This run uses the IHP SG13G2 PDK with a modified .lib file. The gates' delay, capacitance and power values were changed, so the results differ from those of the original IHP SG13G2. The other PDK files (.lef, .gds, wire RC) are unchanged.

--- src/rtl/mult_div_pkg.sv ---
`default_nettype none
// ============================================================================
//  Package     : mult_div_pkg
//  Description : Constants and types shared by the Booth multiplier and the
//                sequential divider of the mult/div unit.
//  Revision    : 1.0 - initial release
// ============================================================================
package mult_div_pkg;

  // Operand / result width of the unit.
  localparam int WIDTH = 32;

  // Values of the MultOrDiv operation select.
  localparam logic OP_MULT = 1'b0;
  localparam logic OP_DIV  = 1'b1;

  // Number of restoring shift-subtract steps per division.
  localparam int ITER = 32;

  // Divider control states.
  typedef enum logic [1:0] {
    IDLE  = 2'd0,
    RUN   = 2'd1,
    FIX   = 2'd2,
    DZERO = 2'd3
  } div_state_t;

endpackage : mult_div_pkg
`default_nettype wire

--- src/rtl/div_seq_if.sv ---
`default_nettype none
// ============================================================================
//  Interface   : div_seq_if
//  Description : Request / result bundle of the sequential divider. The
//                master issues operations, the slave (divider) returns the
//                hi/lo results and status.
//  Revision    : 1.0 - initial release
// ============================================================================
interface div_seq_if #(
  parameter int WIDTH = mult_div_pkg::WIDTH
);

  logic             start;
  logic             MultOrDiv;
  logic [WIDTH-1:0] A;
  logic [WIDTH-1:0] B;
  logic [WIDTH-1:0] hi;
  logic [WIDTH-1:0] lo;
  logic             busy;
  logic             done;
  logic             div_zero;

  modport master (
    output start, MultOrDiv, A, B,
    input  hi, lo, busy, done, div_zero
  );

  modport slave (
    input  start, MultOrDiv, A, B,
    output hi, lo, busy, done, div_zero
  );

endinterface : div_seq_if
`default_nettype wire

--- src/rtl/div_step.sv ---
`default_nettype none
// ============================================================================
//  Module      : div_step
//  Description : One restoring division iteration on unsigned magnitudes:
//                shift {rem, quo} left by one, trial-subtract the divisor and
//                keep the difference when it is non-negative.
//  Revision    : 1.0 - initial release
// ============================================================================
module div_step #(
  parameter int WIDTH = mult_div_pkg::WIDTH
) (
  input  logic [WIDTH-1:0] rem,
  input  logic [WIDTH-1:0] quo,
  input  logic [WIDTH-1:0] divisor,
  output logic [WIDTH-1:0] rem_next,
  output logic [WIDTH-1:0] quo_next
);

  // rem < divisor <= 2^(WIDTH-1), so the shifted remainder fits WIDTH+1 bits
  // and the trial difference never wraps; its top bit is a true sign.
  logic [WIDTH:0] shifted;
  logic [WIDTH:0] trial;

  // Shift in the next dividend bit and decide the quotient bit.
  always_comb begin
    shifted = {rem, quo[WIDTH-1]};
    trial   = shifted - {1'b0, divisor};
    if (!trial[WIDTH]) begin
      rem_next = trial[WIDTH-1:0];
      quo_next = {quo[WIDTH-2:0], 1'b1};
    end else begin
      rem_next = shifted[WIDTH-1:0];
      quo_next = {quo[WIDTH-2:0], 1'b0};
    end
  end

endmodule : div_step
`default_nettype wire

--- src/rtl/div_seq.sv ---
`default_nettype none
// ============================================================================
//  Module      : div_seq
//  Description : Sequential signed divider (MIPS DIV semantics, truncation
//                toward zero). Quotient on lo, remainder on hi. One restoring
//                step per cycle on operand magnitudes, then a sign-fix cycle.
//  Revision    : 1.0 - initial release
// ============================================================================
module div_seq #(
  parameter int WIDTH = mult_div_pkg::WIDTH
) (
  input  logic      clock,
  input  logic      reset,
  div_seq_if.slave  bus
);

  import mult_div_pkg::*;

  localparam int CNT_W = $clog2(ITER + 1);

  div_state_t       state;
  div_state_t       state_nxt;

  logic [WIDTH-1:0] rem;
  logic [WIDTH-1:0] quo;
  logic [WIDTH-1:0] dvsr;
  logic             sign_q;
  logic             sign_r;
  logic [CNT_W-1:0] cnt;

  logic             accept;
  logic             b_zero;
  logic [WIDTH-1:0] a_mag;
  logic [WIDTH-1:0] b_mag;
  logic [WIDTH-1:0] rem_step;
  logic [WIDTH-1:0] quo_step;

  logic [WIDTH-1:0] hi_r;
  logic [WIDTH-1:0] lo_r;
  logic             busy_r;
  logic             done_r;
  logic             dz_r;

  assign bus.hi       = hi_r;
  assign bus.lo       = lo_r;
  assign bus.busy     = busy_r;
  assign bus.done     = done_r;
  assign bus.div_zero = dz_r;

  div_step #(.WIDTH(WIDTH)) u_step (
    .rem      (rem),
    .quo      (quo),
    .divisor  (dvsr),
    .rem_next (rem_step),
    .quo_next (quo_step)
  );

  // State register.
  always_ff @(posedge clock or negedge reset) begin
    if (!reset) state <= IDLE;
    else        state <= state_nxt;
  end

  // Next-state decode: accept only a divide request while idle.
  always_comb begin
    state_nxt = state;
    case (state)
      IDLE:    if (accept) state_nxt = b_zero ? DZERO : RUN;
      RUN:     if (cnt == CNT_W'(1)) state_nxt = FIX;
      FIX:     state_nxt = IDLE;
      DZERO:   state_nxt = IDLE;
      default: state_nxt = IDLE;
    endcase
  end

  // Request qualification and operand magnitudes. The most negative value
  // negates to itself, which is exactly its magnitude read as unsigned.
  always_comb begin
    accept = (state == IDLE) && bus.start && (bus.MultOrDiv == OP_DIV);
    b_zero = (bus.B == '0);
    a_mag  = bus.A[WIDTH-1] ? -bus.A : bus.A;
    b_mag  = bus.B[WIDTH-1] ? -bus.B : bus.B;
  end

  // Datapath and result registers, advanced according to the current state.
  always_ff @(posedge clock or negedge reset) begin
    if (!reset) begin
      rem    <= '0;
      quo    <= '0;
      dvsr   <= '0;
      sign_q <= 1'b0;
      sign_r <= 1'b0;
      cnt    <= '0;
      hi_r   <= '0;
      lo_r   <= '0;
      busy_r <= 1'b0;
      done_r <= 1'b0;
      dz_r   <= 1'b0;
    end else begin
      done_r <= 1'b0;
      case (state)
        IDLE: begin
          if (accept) begin
            sign_q <= bus.A[WIDTH-1] ^ bus.B[WIDTH-1];
            sign_r <= bus.A[WIDTH-1];
            quo    <= a_mag;
            dvsr   <= b_mag;
            rem    <= '0;
            cnt    <= CNT_W'(ITER);
            busy_r <= !b_zero;
          end
        end
        RUN: begin
          rem <= rem_step;
          quo <= quo_step;
          cnt <= cnt - CNT_W'(1);
        end
        FIX: begin
          lo_r   <= sign_q ? -quo : quo;
          hi_r   <= sign_r ? -rem : rem;
          done_r <= 1'b1;
          busy_r <= 1'b0;
          dz_r   <= 1'b0;
        end
        DZERO: begin
          done_r <= 1'b1;
          busy_r <= 1'b0;
          dz_r   <= 1'b1;
        end
        default: ;
      endcase
    end
  end

endmodule : div_seq
`default_nettype wire
--- src/flat_wrapper.sv ---
// flat-port wrapper written by rule: the top's interface ports become plain ports
module div_seq_flat import mult_div_pkg::*;
#(
  parameter int WIDTH = mult_div_pkg::WIDTH
)
  (clock, reset, bus_start, bus_MultOrDiv, bus_A, bus_B, bus_hi, bus_lo, bus_busy, bus_done, bus_div_zero);
  div_seq_if #(.WIDTH(WIDTH)) bus_i ();
  input  logic clock;
  input  logic reset;
  input wire logic [$bits(bus_i.start)-1:0] bus_start;
  input wire logic [$bits(bus_i.MultOrDiv)-1:0] bus_MultOrDiv;
  input wire logic [$bits(bus_i.A)-1:0] bus_A;
  input wire logic [$bits(bus_i.B)-1:0] bus_B;
  output wire logic [$bits(bus_i.hi)-1:0] bus_hi;
  output wire logic [$bits(bus_i.lo)-1:0] bus_lo;
  output wire logic [$bits(bus_i.busy)-1:0] bus_busy;
  output wire logic [$bits(bus_i.done)-1:0] bus_done;
  output wire logic [$bits(bus_i.div_zero)-1:0] bus_div_zero;
  assign bus_i.start = bus_start;
  assign bus_i.MultOrDiv = bus_MultOrDiv;
  assign bus_i.A = bus_A;
  assign bus_i.B = bus_B;
  assign bus_hi = bus_i.hi;
  assign bus_lo = bus_i.lo;
  assign bus_busy = bus_i.busy;
  assign bus_done = bus_i.done;
  assign bus_div_zero = bus_i.div_zero;
  div_seq #(.WIDTH(WIDTH)) u_core (.clock(clock), .reset(reset), .bus(bus_i));
endmodule
--- config.mk ---
export PLATFORM = ihp-sg13g2
export DESIGN_NAME = div_seq_flat
export DESIGN_NICKNAME = d
export VERILOG_FILES = /design/src/rtl/mult_div_pkg.sv /design/src/rtl/div_seq_if.sv /design/src/rtl/div_step.sv /design/src/rtl/div_seq.sv /design/src/flat_wrapper.sv
export SDC_FILE = /design/constraint.sdc
export NUM_CORES = 1
export LEC_CHECK = 0
export ABC_AREA = 1
export BUFFER_PORTS_ARGS = -buffer_cell sg13g2_buf_4
export CAP_MARGIN = 20
export CORE_MARGIN = 30
export CORE_UTILIZATION = 54
export CTS_CLUSTER_DIAMETER = 100
export CTS_CLUSTER_SIZE = 5
export DETAILED_ROUTE_END_ITERATION = 8
export LIB_FILES = /design/modified/sg13g2_stdcell_typ_1p20V_25C.lib
export PLACE_DENSITY = 0.81
export SLEW_MARGIN = 0
export SYNTH_ARGS = -nofsm -noshare
export SYNTH_HDL_FRONTEND = slang
export SYNTH_HIERARCHICAL = 1
export SYNTH_SLANG_ARGS = --single-unit
--- constraint.sdc ---
create_clock -name clock -period 1.9 [get_ports clock]
set_input_delay 0.095 -clock clock [delete_from_list [all_inputs] [get_ports clock]]
set_output_delay 0.095 -clock clock [all_outputs]
set_load 0.01 [all_outputs]
--- ihp-sg13g2_excerpts/config.mk ---
# Excerpt of ihp-sg13g2/config.mk
# The design's config.mk overrides what is set with ?=.
export DONT_USE_CELLS += \
sg13g2_lgcp_1 \
sg13g2_sighold \
sg13g2_slgcp_1 \
sg13g2_dfrbp_2
export IO_PLACER_V ?= Metal2
export IO_PLACER_H ?= Metal3
export MIN_ROUTING_LAYER    ?= Metal2
export MAX_ROUTING_LAYER    ?= Metal5
--- ihp-sg13g2_excerpts/tech.lef ---
# Excerpt of ihp-sg13g2/lef/sg13g2_tech.lef
LAYER Metal1
  TYPE ROUTING ;
  DIRECTION HORIZONTAL ;
  PITCH 0.42 ;
  WIDTH 0.16 ;
END Metal1
LAYER Metal2
  TYPE ROUTING ;
  DIRECTION VERTICAL ;
  PITCH 0.48 ;
  WIDTH 0.20 ;
END Metal2
LAYER Metal3
  TYPE ROUTING ;
  DIRECTION HORIZONTAL ;
  PITCH 0.42 ;
  WIDTH 0.20 ;
END Metal3
LAYER Metal4
  TYPE ROUTING ;
  DIRECTION VERTICAL ;
  PITCH 0.48 ;
  WIDTH 0.20 ;
END Metal4
LAYER Metal5
  TYPE ROUTING ;
  DIRECTION HORIZONTAL ;
  PITCH 0.42 ;
  WIDTH 0.20 ;
END Metal5
# Excerpt of ihp-sg13g2/lef/sg13g2_stdcell.lef
SITE CoreSite
  CLASS CORE ;
  SIZE 0.48 BY 3.78 ;
END CoreSite
--- ihp-sg13g2_excerpts/setRC.tcl ---
# Excerpt of ihp-sg13g2/setRC.tcl
# kohm/um and pF/um, for estimates until the routed wires are extracted.
set_layer_rc -layer Metal2 -resistance 2.53519E-03 -capacitance 1.69121E-04
set_layer_rc -layer Metal3 -resistance 1.54329E-03 -capacitance 1.82832E-04
set_layer_rc -layer Metal4 -resistance 6.31424E-04 -capacitance 1.66454E-04
set_layer_rc -layer Metal5 -resistance 6.84051E-04 -capacitance 8.57431E-05
set_wire_rc -signal -resistance 2.07259E-03 -capacitance 1.73072E-04
set_wire_rc -clock -resistance 2.48603E-03 -capacitance 1.44812E-04
--- ihp-sg13g2_excerpts/modified/cells.lib ---
/* Modified .lib (not the original IHP SG13G2 values) */
/* An excerpt, not the whole library; the values are the modified ones that the flow read. Cells:
   for some kinds of gate, the type with the most instances after synthesis. Some cells of the worst
   setup path after layout are included. Some of that path's arcs have their delay table, with only
   the index points near the path's slews and loads. Where several tables fit an arc's edges, the
   slowest sets its delay; tables that set no delay on this path are left out. Further tables are
   examples, with their first few index points only. Everything else is left out. */
/* /design/modified/sg13g2_stdcell_typ_1p20V_25C.lib (modified) */
library (sg13g2_stdcell_typ_1p20V_25C) {
  delay_model : table_lookup;
  capacitive_load_unit (1,pf);
  leakage_power_unit : "1pW";
  time_unit : "1ns";
  voltage_unit : "1V";
  nom_voltage : 1.2;
  power_lut_template (POWER_7x7ds1) {
    variable_1 : input_transition_time;
    variable_2 : total_output_net_capacitance;
  }
  lu_table_template (TIMING_DELAY_7x7ds1) {
    variable_1 : input_net_transition;
    variable_2 : total_output_net_capacitance;
  }
  power_lut_template (passive_POWER_7x1ds1) {
    variable_1 : input_transition_time;
  }
  cell (sg13g2_a21oi_1) {
    area : 9.072;
    cell_leakage_power : 127.069;
    pin (Y) {
      direction : "output";
      function : "!((A1*A2)+B1)";
      timing () {
        related_pin : "A1";
        timing_sense : negative_unate;
        timing_type : combinational;
        cell_fall (TIMING_DELAY_7x7ds1) {
          index_1 ("0.0186, 0.0966");
          index_2 ("0.001, 0.0234");
          values ( \
            "0.0264564, 0.0899656", \
            "0.0459838, 0.118112" \
          );
        }
      }
    }
    pin (A1) {
      direction : "input";
      capacitance : 0.00370712;
      rise_capacitance : 0.00367268;
      fall_capacitance : 0.00374156;
    }
    pin (A2) {
      direction : "input";
      capacitance : 0.00375087;
      rise_capacitance : 0.00380786;
      fall_capacitance : 0.00369389;
    }
    pin (B1) {
      direction : "input";
      capacitance : 0.0035403;
      rise_capacitance : 0.00362702;
      fall_capacitance : 0.00345358;
    }
  }
  cell (sg13g2_and2_1) {
    area : 9.072;
    cell_leakage_power : 137.61;
    pin (X) {
      direction : "output";
      function : "(A*B)";
      timing () {
        related_pin : "A";
        timing_sense : positive_unate;
        timing_type : combinational;
        cell_rise (TIMING_DELAY_7x7ds1) {
          index_1 ("0.0186, 0.0966, 0.174");
          index_2 ("0.001, 0.0234, 0.039");
          values ( \
            "0.0450823, 0.0918558, 0.121574", \
            "0.0669713, 0.114407, 0.144073", \
            "0.0813355, 0.129333, 0.159153" \
          );
        }
      }
    }
    pin (A) {
      direction : "input";
      capacitance : 0.00289852;
      rise_capacitance : 0.00290058;
      fall_capacitance : 0.00289644;
    }
    pin (B) {
      direction : "input";
      capacitance : 0.00289118;
      rise_capacitance : 0.00295203;
      fall_capacitance : 0.00283032;
    }
  }
  cell (sg13g2_buf_1) {
    area : 7.2576;
    cell_leakage_power : 197.467;
    pin (X) {
      direction : "output";
      function : "A";
      timing () {
        related_pin : "A";
        timing_sense : positive_unate;
        timing_type : combinational;
        cell_fall (TIMING_DELAY_7x7ds1) {
          index_1 ("0.0186, 0.0966");
          index_2 ("0.001, 0.0234");
          values ( \
            "0.0331999, 0.0679713", \
            "0.0538532, 0.0895457" \
          );
        }
      }
    }
    pin (A) {
      direction : "input";
      capacitance : 0.00210495;
      rise_capacitance : 0.00213224;
      fall_capacitance : 0.00207767;
    }
  }
  cell (sg13g2_dfrbpq_1) {
    area : 48.9888;
    cell_leakage_power : 827.036;
    pin (Q) {
      direction : "output";
      function : "IQ";
    }
    pin (CLK) {
      direction : "input";
      capacitance : 0.00243732;
      rise_capacitance : 0.00261303;
      fall_capacitance : 0.00223232;
      internal_power () {
        rise_power (passive_POWER_7x1ds1) {
          index_1 ("0.0186, 0.0966");
          values ( \
            "0.00596527, 0.00575667" \
          );
        }
      }
    }
    pin (D) {
      direction : "input";
      capacitance : 0.00124927;
      rise_capacitance : 0.00124039;
      fall_capacitance : 0.00125815;
    }
    pin (RESET_B) {
      direction : "input";
      capacitance : 0.00447626;
      rise_capacitance : 0.004485;
      fall_capacitance : 0.00446897;
    }
    ff (IQ,IQN) {
      clear : "RESET_B'";
      clocked_on : "CLK";
      next_state : "D";
    }
  }
  cell (sg13g2_dfrbpq_2) {
    area : 50.8032;
    pin (Q) {
      direction : "output";
      function : "IQ";
      timing () {
        related_pin : "CLK";
        timing_sense : non_unate;
        timing_type : rising_edge;
        cell_fall (TIMING_DELAY_7x7ds1) {
          index_1 ("0.0186, 0.0966");
          index_2 ("0.001, 0.0468, 0.078");
          values ( \
            "0.115089, 0.158127, 0.182317", \
            "0.141017, 0.184005, 0.208222" \
          );
        }
      }
    }
    pin (CLK) {
      direction : "input";
      capacitance : 0.00244557;
      rise_capacitance : 0.00262158;
      fall_capacitance : 0.00224022;
    }
    pin (D) {
      direction : "input";
      capacitance : 0.00125249;
      rise_capacitance : 0.00124373;
      fall_capacitance : 0.00126125;
    }
    pin (RESET_B) {
      direction : "input";
      capacitance : 0.00451503;
      rise_capacitance : 0.00452415;
      fall_capacitance : 0.00450744;
    }
    ff (IQ,IQN) {
      clear : "RESET_B'";
      clocked_on : "CLK";
      next_state : "D";
    }
  }
  cell (sg13g2_inv_1) {
    area : 5.4432;
    cell_leakage_power : 103.325;
    pin (Y) {
      direction : "output";
      function : "!(A)";
    }
    pin (A) {
      direction : "input";
      capacitance : 0.00301082;
      rise_capacitance : 0.00306516;
      fall_capacitance : 0.0029565;
    }
  }
  cell (sg13g2_inv_2) {
    area : 7.2576;
    pin (Y) {
      direction : "output";
      function : "!(A)";
      timing () {
        related_pin : "A";
        timing_sense : negative_unate;
        timing_type : combinational;
        cell_rise (TIMING_DELAY_7x7ds1) {
          index_1 ("0.0186, 0.0966");
          index_2 ("0.001, 0.0468");
          values ( \
            "0.00947735, 0.0446801", \
            "0.0178417, 0.0671595" \
          );
        }
      }
    }
    pin (A) {
      direction : "input";
      capacitance : 0.00595862;
      rise_capacitance : 0.00606522;
      fall_capacitance : 0.00585202;
    }
  }
  cell (sg13g2_mux2_1) {
    area : 18.144;
    cell_leakage_power : 423.703;
    pin (X) {
      direction : "output";
      function : "(!S*A0)+(S*A1)";
      timing () {
        related_pin : "A0";
        timing_sense : positive_unate;
        timing_type : combinational;
        cell_rise (TIMING_DELAY_7x7ds1) {
          index_1 ("0.0186, 0.0966, 0.174");
          index_2 ("0.001, 0.0234, 0.039");
          values ( \
            "0.0521009, 0.0986729, 0.127947", \
            "0.0755211, 0.122313, 0.15165", \
            "0.0914583, 0.138839, 0.16827" \
          );
        }
      }
    }
    pin (A0) {
      direction : "input";
      capacitance : 0.00314202;
      rise_capacitance : 0.00319;
      fall_capacitance : 0.00309403;
    }
    pin (A1) {
      direction : "input";
      capacitance : 0.00325961;
      rise_capacitance : 0.0033074;
      fall_capacitance : 0.00321182;
    }
    pin (S) {
      direction : "input";
      capacitance : 0.00570685;
      rise_capacitance : 0.00575915;
      fall_capacitance : 0.00565455;
    }
  }
  cell (sg13g2_nand2_1) {
    area : 7.2576;
    cell_leakage_power : 115.369;
    pin (Y) {
      direction : "output";
      function : "!(A*B)";
      timing () {
        related_pin : "B";
        timing_sense : negative_unate;
        timing_type : combinational;
        cell_fall (TIMING_DELAY_7x7ds1) {
          index_1 ("0.0186, 0.0966");
          index_2 ("0.001, 0.0234");
          values ( \
            "0.030503, 0.111512", \
            "0.0519341, 0.143602" \
          );
        }
      }
      internal_power () {
        related_pin : "B";
        rise_power (POWER_7x7ds1) {
          index_1 ("0.0186, 0.0966, 0.174");
          index_2 ("0.001, 0.0234, 0.039");
          values ( \
            "0.00126598, 0.00136173, 0.00134571", \
            "0.00116697, 0.00127338, 0.00127676", \
            "0.00124248, 0.00123336, 0.00125745" \
          );
        }
      }
    }
    pin (A) {
      direction : "input";
      capacitance : 0.00323224;
      rise_capacitance : 0.00327896;
      fall_capacitance : 0.00318553;
    }
    pin (B) {
      direction : "input";
      capacitance : 0.00333549;
      rise_capacitance : 0.00346755;
      fall_capacitance : 0.00320342;
    }
  }
  cell (sg13g2_nor2_1) {
    area : 7.2576;
    cell_leakage_power : 77.9481;
    pin (Y) {
      direction : "output";
      function : "!(A+B)";
    }
    pin (A) {
      direction : "input";
      capacitance : 0.00285824;
      rise_capacitance : 0.00283145;
      fall_capacitance : 0.00288503;
    }
    pin (B) {
      direction : "input";
      capacitance : 0.00274392;
      rise_capacitance : 0.0028132;
      fall_capacitance : 0.00267462;
    }
  }
  cell (sg13g2_nor2_2) {
    area : 10.8864;
    pin (Y) {
      direction : "output";
      function : "!(A+B)";
      timing () {
        related_pin : "A";
        timing_sense : negative_unate;
        timing_type : combinational;
        cell_fall (TIMING_DELAY_7x7ds1) {
          index_1 ("0.0186, 0.0966");
          index_2 ("0.001, 0.0234, 0.039");
          values ( \
            "0.0184429, 0.0396372, 0.0533448", \
            "0.0381341, 0.0717335, 0.0886782" \
          );
        }
      }
    }
    pin (A) {
      direction : "input";
      capacitance : 0.00545512;
      rise_capacitance : 0.00541214;
      fall_capacitance : 0.0054981;
    }
    pin (B) {
      direction : "input";
      capacitance : 0.00526806;
      rise_capacitance : 0.00540605;
      fall_capacitance : 0.00513006;
    }
  }
  cell (sg13g2_o21ai_1) {
    area : 9.072;
    cell_leakage_power : 150.702;
    pin (Y) {
      direction : "output";
      function : "!((A1+A2)*B1)";
      timing () {
        related_pin : "A1";
        timing_sense : negative_unate;
        timing_type : combinational;
        cell_fall (TIMING_DELAY_7x7ds1) {
          index_1 ("0.0186, 0.0966");
          index_2 ("0.001, 0.0234");
          values ( \
            "0.0278056, 0.0848304", \
            "0.0439273, 0.105933" \
          );
        }
      }
      internal_power () {
        related_pin : "B1";
        rise_power (POWER_7x7ds1) {
          index_1 ("0.0186, 0.0966, 0.174");
          index_2 ("0.001, 0.0234");
          values ( \
            "0.00110473, 0.00143974", \
            "0.00100468, 0.00128577", \
            "0.00110141, 0.00119141" \
          );
        }
      }
    }
    pin (A1) {
      direction : "input";
      capacitance : 0.00323669;
      rise_capacitance : 0.00332561;
      fall_capacitance : 0.00314776;
    }
    pin (A2) {
      direction : "input";
      capacitance : 0.00320698;
      rise_capacitance : 0.00338644;
      fall_capacitance : 0.00302751;
    }
    pin (B1) {
      direction : "input";
      capacitance : 0.00308124;
      rise_capacitance : 0.00316764;
      fall_capacitance : 0.00299485;
    }
  }
  cell (sg13g2_or2_2) {
    area : 10.8864;
    cell_leakage_power : 189.974;
    pin (X) {
      direction : "output";
      function : "(A+B)";
      timing () {
        related_pin : "A";
        timing_sense : positive_unate;
        timing_type : combinational;
        cell_rise (TIMING_DELAY_7x7ds1) {
          index_1 ("0.0186, 0.0966");
          index_2 ("0.001, 0.0468, 0.078");
          values ( \
            "0.0372833, 0.0773847, 0.101831", \
            "0.0605483, 0.10108, 0.125517" \
          );
        }
      }
    }
    pin (A) {
      direction : "input";
      capacitance : 0.0027017;
      rise_capacitance : 0.00268881;
      fall_capacitance : 0.0027146;
    }
    pin (B) {
      direction : "input";
      capacitance : 0.00251199;
      rise_capacitance : 0.00256963;
      fall_capacitance : 0.00245434;
    }
  }
  cell (sg13g2_xnor2_1) {
    area : 14.5152;
    cell_leakage_power : 202.558;
    pin (Y) {
      direction : "output";
      function : "!(A^B)";
    }
    pin (A) {
      direction : "input";
      capacitance : 0.0062964;
      rise_capacitance : 0.00633358;
      fall_capacitance : 0.00625923;
    }
    pin (B) {
      direction : "input";
      capacitance : 0.00569891;
      rise_capacitance : 0.00572276;
      fall_capacitance : 0.00567505;
    }
  }
  cell (sg13g2_xor2_1) {
    area : 14.5152;
    pin (X) {
      direction : "output";
      function : "(A^B)";
      timing () {
        related_pin : "B";
        timing_sense : positive_unate;
        timing_type : combinational;
        when : "!A";
        cell_fall (TIMING_DELAY_7x7ds1) {
          index_1 ("0.0186, 0.0966, 0.174");
          index_2 ("0.001, 0.0234");
          values ( \
            "0.0518173, 0.0908006", \
            "0.0717939, 0.111702", \
            "0.0853971, 0.126309" \
          );
        }
      }
    }
    pin (A) {
      direction : "input";
      capacitance : 0.0064347;
      rise_capacitance : 0.00651129;
      fall_capacitance : 0.00635811;
    }
    pin (B) {
      direction : "input";
      capacitance : 0.00575188;
      rise_capacitance : 0.00584278;
      fall_capacitance : 0.00566098;
    }
  }
}
(results with the modified .lib)
-- Word-level counts from Yosys, hierarchy flattened
Cells that the tools add are included.
- multiplexer cells: 20
- add/sub/neg operators: 6
- eq/ne operators: 6
- reduce and logical (&&, ||, !) cells: 13
- bitwise gates (word level): 1
- operators by type and width (kind ; number):
    $mux 32 ; 7
    $neg 32->32 ; 4
    $pmux 32 s2 ; 2
    $sub 33x32->33 ; 1
    $logic_not 32->1 ; 1
    $pmux 6 s2 ; 1
    $reduce_and 2->1 ; 4
    $eq 6x1->1 const B ; 1
    $mux 2 ; 3
    $mux 6 ; 1
    $pmux 2 s3 ; 1
    $reduce_bool 2->1 ; 3
    $sub 6x1->6 const B ; 1
    $eq 2x2->1 const B ; 2
    $ne 2x1->1 const B ; 2
    $pmux 1 s2 ; 2
    $mux 1 ; 3
    $eq 2x1->1 const B ; 1
    $logic_and 1x1->1 ; 2
    $logic_not 2->1 ; 1
    $reduce_or 2->1 ; 1
    $logic_not 1->1 ; 1
    $xor 1x1->1 ; 1
- flip-flop bits (word level): 173
- output and inout port bits: 67
- bits of input ports: 68
- logic and storage cells: 58

-- Depth between registers and ports, before layout
- depth in word-level cells: 5
- gate-level depth with buffers: 36
- mapped depth without buffers: 35

-- Modules after synthesis
Netlist, hierarchy kept.
- by module, submodules not included (module ; times used ; area an instance (µm²) ; sequential area each (µm²) ; cells an instance):
    div_seq ; 1 ; 16699.6 ; 8475.1 ; 1094
    div_step ; 1 ; 3198.8 ; 0.0 ; 359

-- Least setup slack after synthesis
Ideal clock, no wire load.
- path kind: register to register
- from: register u_core.quo[31]
- to: register u_core.quo[0]
- cell stages (with the launch flop): 36
- clock period less this slack: 1979 ps
- library setup time: 82 ps
- buffers on the path: 2
- data required time: 1818 ps
- path slack: -79 ps
- arrival time: 1897 ps
- cells stage by stage: dfrbpq_1 nor2_2 o21ai_1 o21ai_1 nor2b_2 inv_2 a21oi_1 o21ai_1 nor2b_1 o21ai_1 nor2_1 o21ai_1 o21ai_1 nor2b_2 a21oi_2 nor2_1 o21ai_1 nor2_1 o21ai_1 nor2_1 o21ai_1 nor2_1 o21ai_1 nor2_1 o21ai_1 nor2_1 o21ai_1 o21ai_1 a21oi_1 xor2_1 buf_8 buf_8 inv_1 nand2b_1 o21ai_1 a21oi_1
- longest elaborated chain between the ends: 3
- RTL lines (what ; line ; RTL):
    start: declaration ; div_seq.sv:25 ; logic [WIDTH-1:0] quo;
    start signal: assignment ; div_seq.sv:106 ; quo <= a_mag;
    start signal: assignment ; div_seq.sv:115 ; quo <= quo_step;
    $sub 33x32->33 ; div_step.sv:27 ; trial = shifted - {1'b0, divisor};
    $mux 1 ; div_step.sv:28 ; if (!trial[WIDTH]) begin
    via u_core.quo_step[0] ; div_seq.sv:36 ; logic [WIDTH-1:0] quo_step;
    $pmux 32 s2 ; div_seq.sv:101 ; case (state)
The timed path passes the listed nets, and every way through them passes these cells.
A chain may end at the register's enable or synchronous reset.

-- Worst setup path after layout
- from: register u_core.dvsr[1]
- to: register u_core.rem[21]
- longest elaborated chain between the ends: 3
- RTL lines (what ; line ; RTL):
    start: declaration ; div_seq.sv:26 ; logic [WIDTH-1:0] dvsr;
    start signal: assignment ; div_seq.sv:107 ; dvsr <= b_mag;
    $sub 33x32->33 ; div_step.sv:27 ;
    $mux 32 ; div_step.sv:28 ;
    via u_core.rem_step[21] ; div_seq.sv:35 ; logic [WIDTH-1:0] rem_step;
    $pmux 32 s2 ; div_seq.sv:101 ;
    end signal: assignment ; div_seq.sv:114 ; rem <= rem_step;
    end: declaration ; div_seq.sv:24 ; logic [WIDTH-1:0] rem;
The timed path passes the listed nets, and every way through them passes these cells.

-- Cells and area after synthesis, for the excerpt's cell types
- cells by type (cell type ; number ; area (µm²)):
    o21ai_1 ; 296 ; 2685.3
    nand2_1 ; 262 ; 1901.5
    dfrbpq_1 ; 173 ; 8475.1
    inv_1 ; 136 ; 740.3
    xnor2_1 ; 109 ; 1582.2
    nor2_1 ; 98 ; 711.2
    a21oi_1 ; 93 ; 843.7
    buf_1 ; 84 ; 609.6
    xor2_1 ; 32 ; 464.5
    nor2_2 ; 14 ; 152.4
    and2_1 ; 4 ; 36.3
    inv_2 ; 2 ; 14.5
    mux2_1 ; 1 ; 18.1
    or2_2 ; 1 ; 10.9
    types not in the excerpt (20) ; 148 ; 1652.8
    total ; 1453 ; 19898.4

-- Cell delays on the worst setup path of the routed design
Loads are pin plus wire capacitance. Wire resistance can move a delay away from a plain table lookup.
- path kind: register to register
- launch clock arrival: 0.2125 ns
- arcs (cell type ; timing arc ; edges ; wire delay to the input (ns) ; input transition (ns) ; fanout ; load (pF) ; arc delay (ns) ; output arrival (ns)):
    dfrbpq_2 ; CLK->Q ; rise->fall ; 0.0000 ; 0.0175 ; 2 ; 0.0141 ; 0.1270 ; 0.3394
    inv_2 ; A->Y ; fall->rise ; 0.0002 ; 0.0240 ; 2 ; 0.0128 ; 0.0192 ; 0.3589
    nor2_2 ; A->Y ; rise->fall ; 0.0003 ; 0.0175 ; 2 ; 0.0079 ; 0.0246 ; 0.3839
    o21ai_1 ; A1->Y ; fall->rise ; 0.0001 ; 0.0181 ; 2 ; 0.0110 ; 0.0821 ; 0.4660
    o21ai_1 ; A1->Y ; rise->fall ; 0.0002 ; 0.0831 ; 2 ; 0.0100 ; 0.0658 ; 0.5319
    nor2b_2 ; A->Y ; fall->rise ; 0.0001 ; 0.0478 ; 2 ; 0.0139 ; 0.0609 ; 0.5930
    inv_2 ; A->Y ; rise->fall ; 0.0002 ; 0.0593 ; 2 ; 0.0191 ; 0.0281 ; 0.6212
    a21oi_2 ; A1->Y ; fall->rise ; 0.0005 ; 0.0221 ; 1 ; 0.0098 ; 0.0467 ; 0.6684
    o21ai_1 ; A1->Y ; rise->fall ; 0.0002 ; 0.0534 ; 2 ; 0.0098 ; 0.0583 ; 0.7269
    nor2b_1 ; A->Y ; fall->rise ; 0.0000 ; 0.0457 ; 1 ; 0.0054 ; 0.0549 ; 0.7818
    o21ai_1 ; A1->Y ; rise->fall ; 0.0001 ; 0.0512 ; 2 ; 0.0116 ; 0.0626 ; 0.8444
    nor2_2 ; A->Y ; fall->rise ; 0.0001 ; 0.0516 ; 2 ; 0.0106 ; 0.0617 ; 0.9062
    [16 not listed] ; -- ; -- ; -- ; -- ; -- ; -- ; -- ; --
    o21ai_1 ; A2->Y ; rise->fall ; 0.0000 ; 0.0446 ; 2 ; 0.0088 ; 0.0487 ; 1.8250
    o21ai_1 ; A2->Y ; fall->rise ; 0.0001 ; 0.0416 ; 2 ; 0.0079 ; 0.0697 ; 1.8948
    a21oi_1 ; A1->Y ; rise->fall ; 0.0001 ; 0.0670 ; 1 ; 0.0062 ; 0.0545 ; 1.9494
    xor2_1 ; B->X ; fall->fall ; 0.0000 ; 0.0411 ; 1 ; 0.0088 ; 0.0712 ; 2.0206
    buf_8 ; A->X ; fall->fall ; 0.0001 ; 0.0465 ; 7 ; 0.0914 ; 0.0674 ; 2.0880
    buf_8 ; A->X ; fall->fall ; 0.0008 ; 0.0314 ; 1 ; 0.0105 ; 0.0456 ; 2.1345
    buf_8 ; A->X ; fall->fall ; 0.0001 ; 0.0126 ; 2 ; 0.0232 ; 0.0427 ; 2.1774
    buf_16 ; A->X ; fall->fall ; 0.0004 ; 0.0149 ; 8 ; 0.0407 ; 0.0430 ; 2.2208
    buf_1 ; A->X ; fall->fall ; 0.0005 ; 0.0146 ; 1 ; 0.0076 ; 0.0424 ; 2.2636
    o21ai_1 ; A2->Y ; fall->rise ; 0.0001 ; 0.0205 ; 1 ; 0.0081 ; 0.0656 ; 2.3294
    nand2_1 ; B->Y ; rise->fall ; 0.0001 ; 0.0676 ; 1 ; 0.0086 ; 0.0738 ; 2.4033
    o21ai_1 ; B1->Y ; fall->rise ; 0.0001 ; 0.0636 ; 1 ; 0.0015 ; 0.0251 ; 2.4285
- arrival time: 2.4285 ns
- data required time: 2.0386 ns
- path slack: -0.3899 ns

(results with the modified .lib)
==> metrics <==
NumNets Final 1888; Rel. slew slack 0.8914; Metal3 wire len 19880 µm; Least-Margin Pin Slew 0.2722 ns; crit path capture type flip-flop; failing checks max-fanout violations, negative setup slack; share of the synthesized area in the top cell type 0.4259; All-Layer GR Usage 0.09883; Boundary Pins 135; via/cell ratio 6.217; RD Place Congestion 0.5403; initial antenna violation count 0; DR iter-0 viols 821; Clock H-tree levels 5; Die Width 252.0 µm; via count 11380; Critical Path Source Type flip-flop; cell count after synthesis 1453; Primary FF master, synth dfrbpq_1; LEAKAGE 1.068 µW; initial core utilization 0.5497; Antenna Cells 0; final core utilization 0.7042; Final Max Tran Viols 0; sequential share of the synthesized area 0.4259; CTS Root Cell buf_8; DRT Metal2 WL 25660 µm; Hold Path Class primary input to flip-flop; Highest Signal Layer Metal5; TritonRoute pass-1 iters 5; clk sink count 173; Hold WS 0.02415 ns; worst-path maximum fanout 8; Peak VDD IR 26.69 mV; Slowest cell on crit path dfrbpq_2; Crit path top cell by count o21ai_1; Worst path max stage delay 0.13 ns; Layout area overhead 28.09%; Final Hold Fails 0; n_taps 0; #FFs+latches synth 173; largest net degree at the start of global routing 17; Tcrit/Tclk final 1.205; # DRC 0; full die area 63480 µm²; Rows 50; Cell Pwr Density 715.3 nW/µm²; CTS max path bufs 3; gr ovfl total 0; placed cell area 22320 µm²; Die H 252.0 µm; Post-Route WL 49630 µm; fin crit period 2.290 ns; unrepaired setup endpoints after global routing yes; CP required 2.04 ns; CTS tree built; Max Clock Skew 0.009162 ns; Design Power 18230 µW; max_cap viols 0; largest cells by area after synthesis dfrbpq_1 43%, o21ai_1 13%, nand2_1 9.6%; later-pin clock latency in the skew report 0.22 ns; crit path DAT 2.43 ns; Cell Area, Synth 19900 µm²; count of final setup violators 33; yosys warns 5; Antenna Nets Post-Route 0; Synthesized Nets 1521; CTS buffer count 49; routed wl Metal4 4087 µm; status finished with violations; vias in the first global route 10880; Worst-path clk slew 0.02 ns; first-pass GRT wire length 72860 µm; Final WS setup -0.3899 ns; Port Buffer Count 134; share of layout cells above drive strength 1 0.1666; syn_area_per_cell 13.69 µm²; Yosys top cell by area dfrbpq_1; max frequency 436.7 MHz; setup total negative slack -10.74 ns; Crit Path Class flip-flop to flip-flop; max-fanout violation count 1; area of the core 36200 µm²; post-route cell area 25490 µm²; number of distinct library cells after synthesis 34; WL/cell 27.11 µm; dpl hpwl 33310 µm
layout by cell type (no fill, tap or decap), types with 10 or more instances in the layout:
cell type | Yosys | routed
a21oi_1 | 93 | 90
buf_1 | 84 | 238
buf_16 | 0 | 27
buf_2 | 1 | 17
buf_4 | 3 | 136
buf_8 | 8 | 46
dfrbpq_1 | 173 | 169
dlygate4sd3_1 | 0 | 10
inv_1 | 136 | 134
nand2_1 | 262 | 246
nand2_2 | 13 | 29
nand2b_1 | 34 | 33
nand3_1 | 16 | 16
nor2_1 | 98 | 95
nor2_2 | 14 | 17
nor2b_1 | 23 | 21
nor3_1 | 20 | 20
nor3_2 | 12 | 12
o21ai_1 | 296 | 296
xnor2_1 | 109 | 109
xor2_1 | 32 | 32
routing by layer:
metal / up-vias / track usage
Metal5: - / 0
Metal4: 2 / 0.01405
Metal3: 566 / 0.1448
Metal2: 5255 / 0.2493
Metal1: 5561 / -
sequential cells by signal, summed over array words and instances, names as in the netlist:
name / flops
u_core/bus.hi: 32
u_core/bus.lo: 32
u_core/dvsr: 32
u_core/quo: 32
u_core/rem: 32
u_core/cnt: 6
u_core/state: 2
u_core/bus.busy: 1
u_core/bus.div_zero: 1
u_core/bus.done: 1
u_core/sign_q: 1
u_core/sign_r: 1
where the power goes:
| group | internal (µW) | switching (µW) |
|---|---|---|
| Clock | 2330 | 1170 |
| Sequential | 3840 | 970 |
| Combinational | 4370 | 5550 |
cells by family after synthesis:
family	count (synthesis)	share of synthesized area
buffers and inverters	234	0.08070
muxes	1	0.0009118
and+or+nand+nor	510	0.2093
AOI/OAI and AO/OA	394	0.1804
DFF	173	0.4259
xor gates and xnor gates	141	0.1029
worst paths after layout:
| check | start | to | slack, ns | depth (start not counted) |
|---|---|---|---|---|
| worst max-delay path | u_core/dvsr[1] | u_core/rem[21] | -0.39 | 39 |
| worst min-delay path | bus_B[5] | u_core/dvsr[5] | 0.02 | 3 |
| worst max register to register | u_core/dvsr[1] | u_core/rem[21] | -0.39 | 39 |
| worst min register to register | u_core/state[1] | u_core/bus.done | 0.15 | 0 |
| max in group asynchronous | reset | u_core/bus.lo[18] | 1.10 | 6 |
| min in group asynchronous | reset | u_core/rem[16] | 0.25 | 2 |
critical path, delay by kind of cell, from the launching register on:
family	cells	cell delay (ns)
AO/OA/AOI/OAI	18	0.98
AND/OR/NAND/NOR	12	0.67
buffers and inverters	8	0.34
flip-flops	1	0.13
XOR/XNOR	1	0.07
synthesized netlist by cell type (14+ instances only):
| cell type | count |
|---|---|
| nor3_1 | 20 |
| xor2_1 | 32 |
| nor2_1 | 98 |
| xnor2_1 | 109 |
| o21ai_1 | 296 |
| nor2b_1 | 23 |
| nor2_2 | 14 |
| nand2_1 | 262 |
| nand3_1 | 16 |
| dfrbpq_1 | 173 |
| nand2b_1 | 34 |
| buf_1 | 84 |
| inv_1 | 136 |
| a21oi_1 | 93 |
what timing repair did:
item                       CTS  global route
pin swaps                    7            19
hold endpoints to repair     8             3
hold buffers                 7             3
setup buffers               94            34
setup endpoints to repair   33            42
resized for setup           23            52
metrics by stage:
step,instances,worst slack [ns]
6_report,1831,-0.3899
5_1_grt,1831,-0.5074
2_1_floorplan,1453,-0.06681
4_1_cts,1811,-0.1059
3_3_place_gp,1656,-0.01312
3_5_place_dp,1657,-0.1479
final cells by class:
cell class	count	area (µm²)
clock buffer	62	1622
fill	1580	10710
inverter	138	762.0
multi-input combinational	1046	9916
sequential	173	8482
timing repair buffer	412	4707
Note: power is estimated with default switching activity, not from simulation.
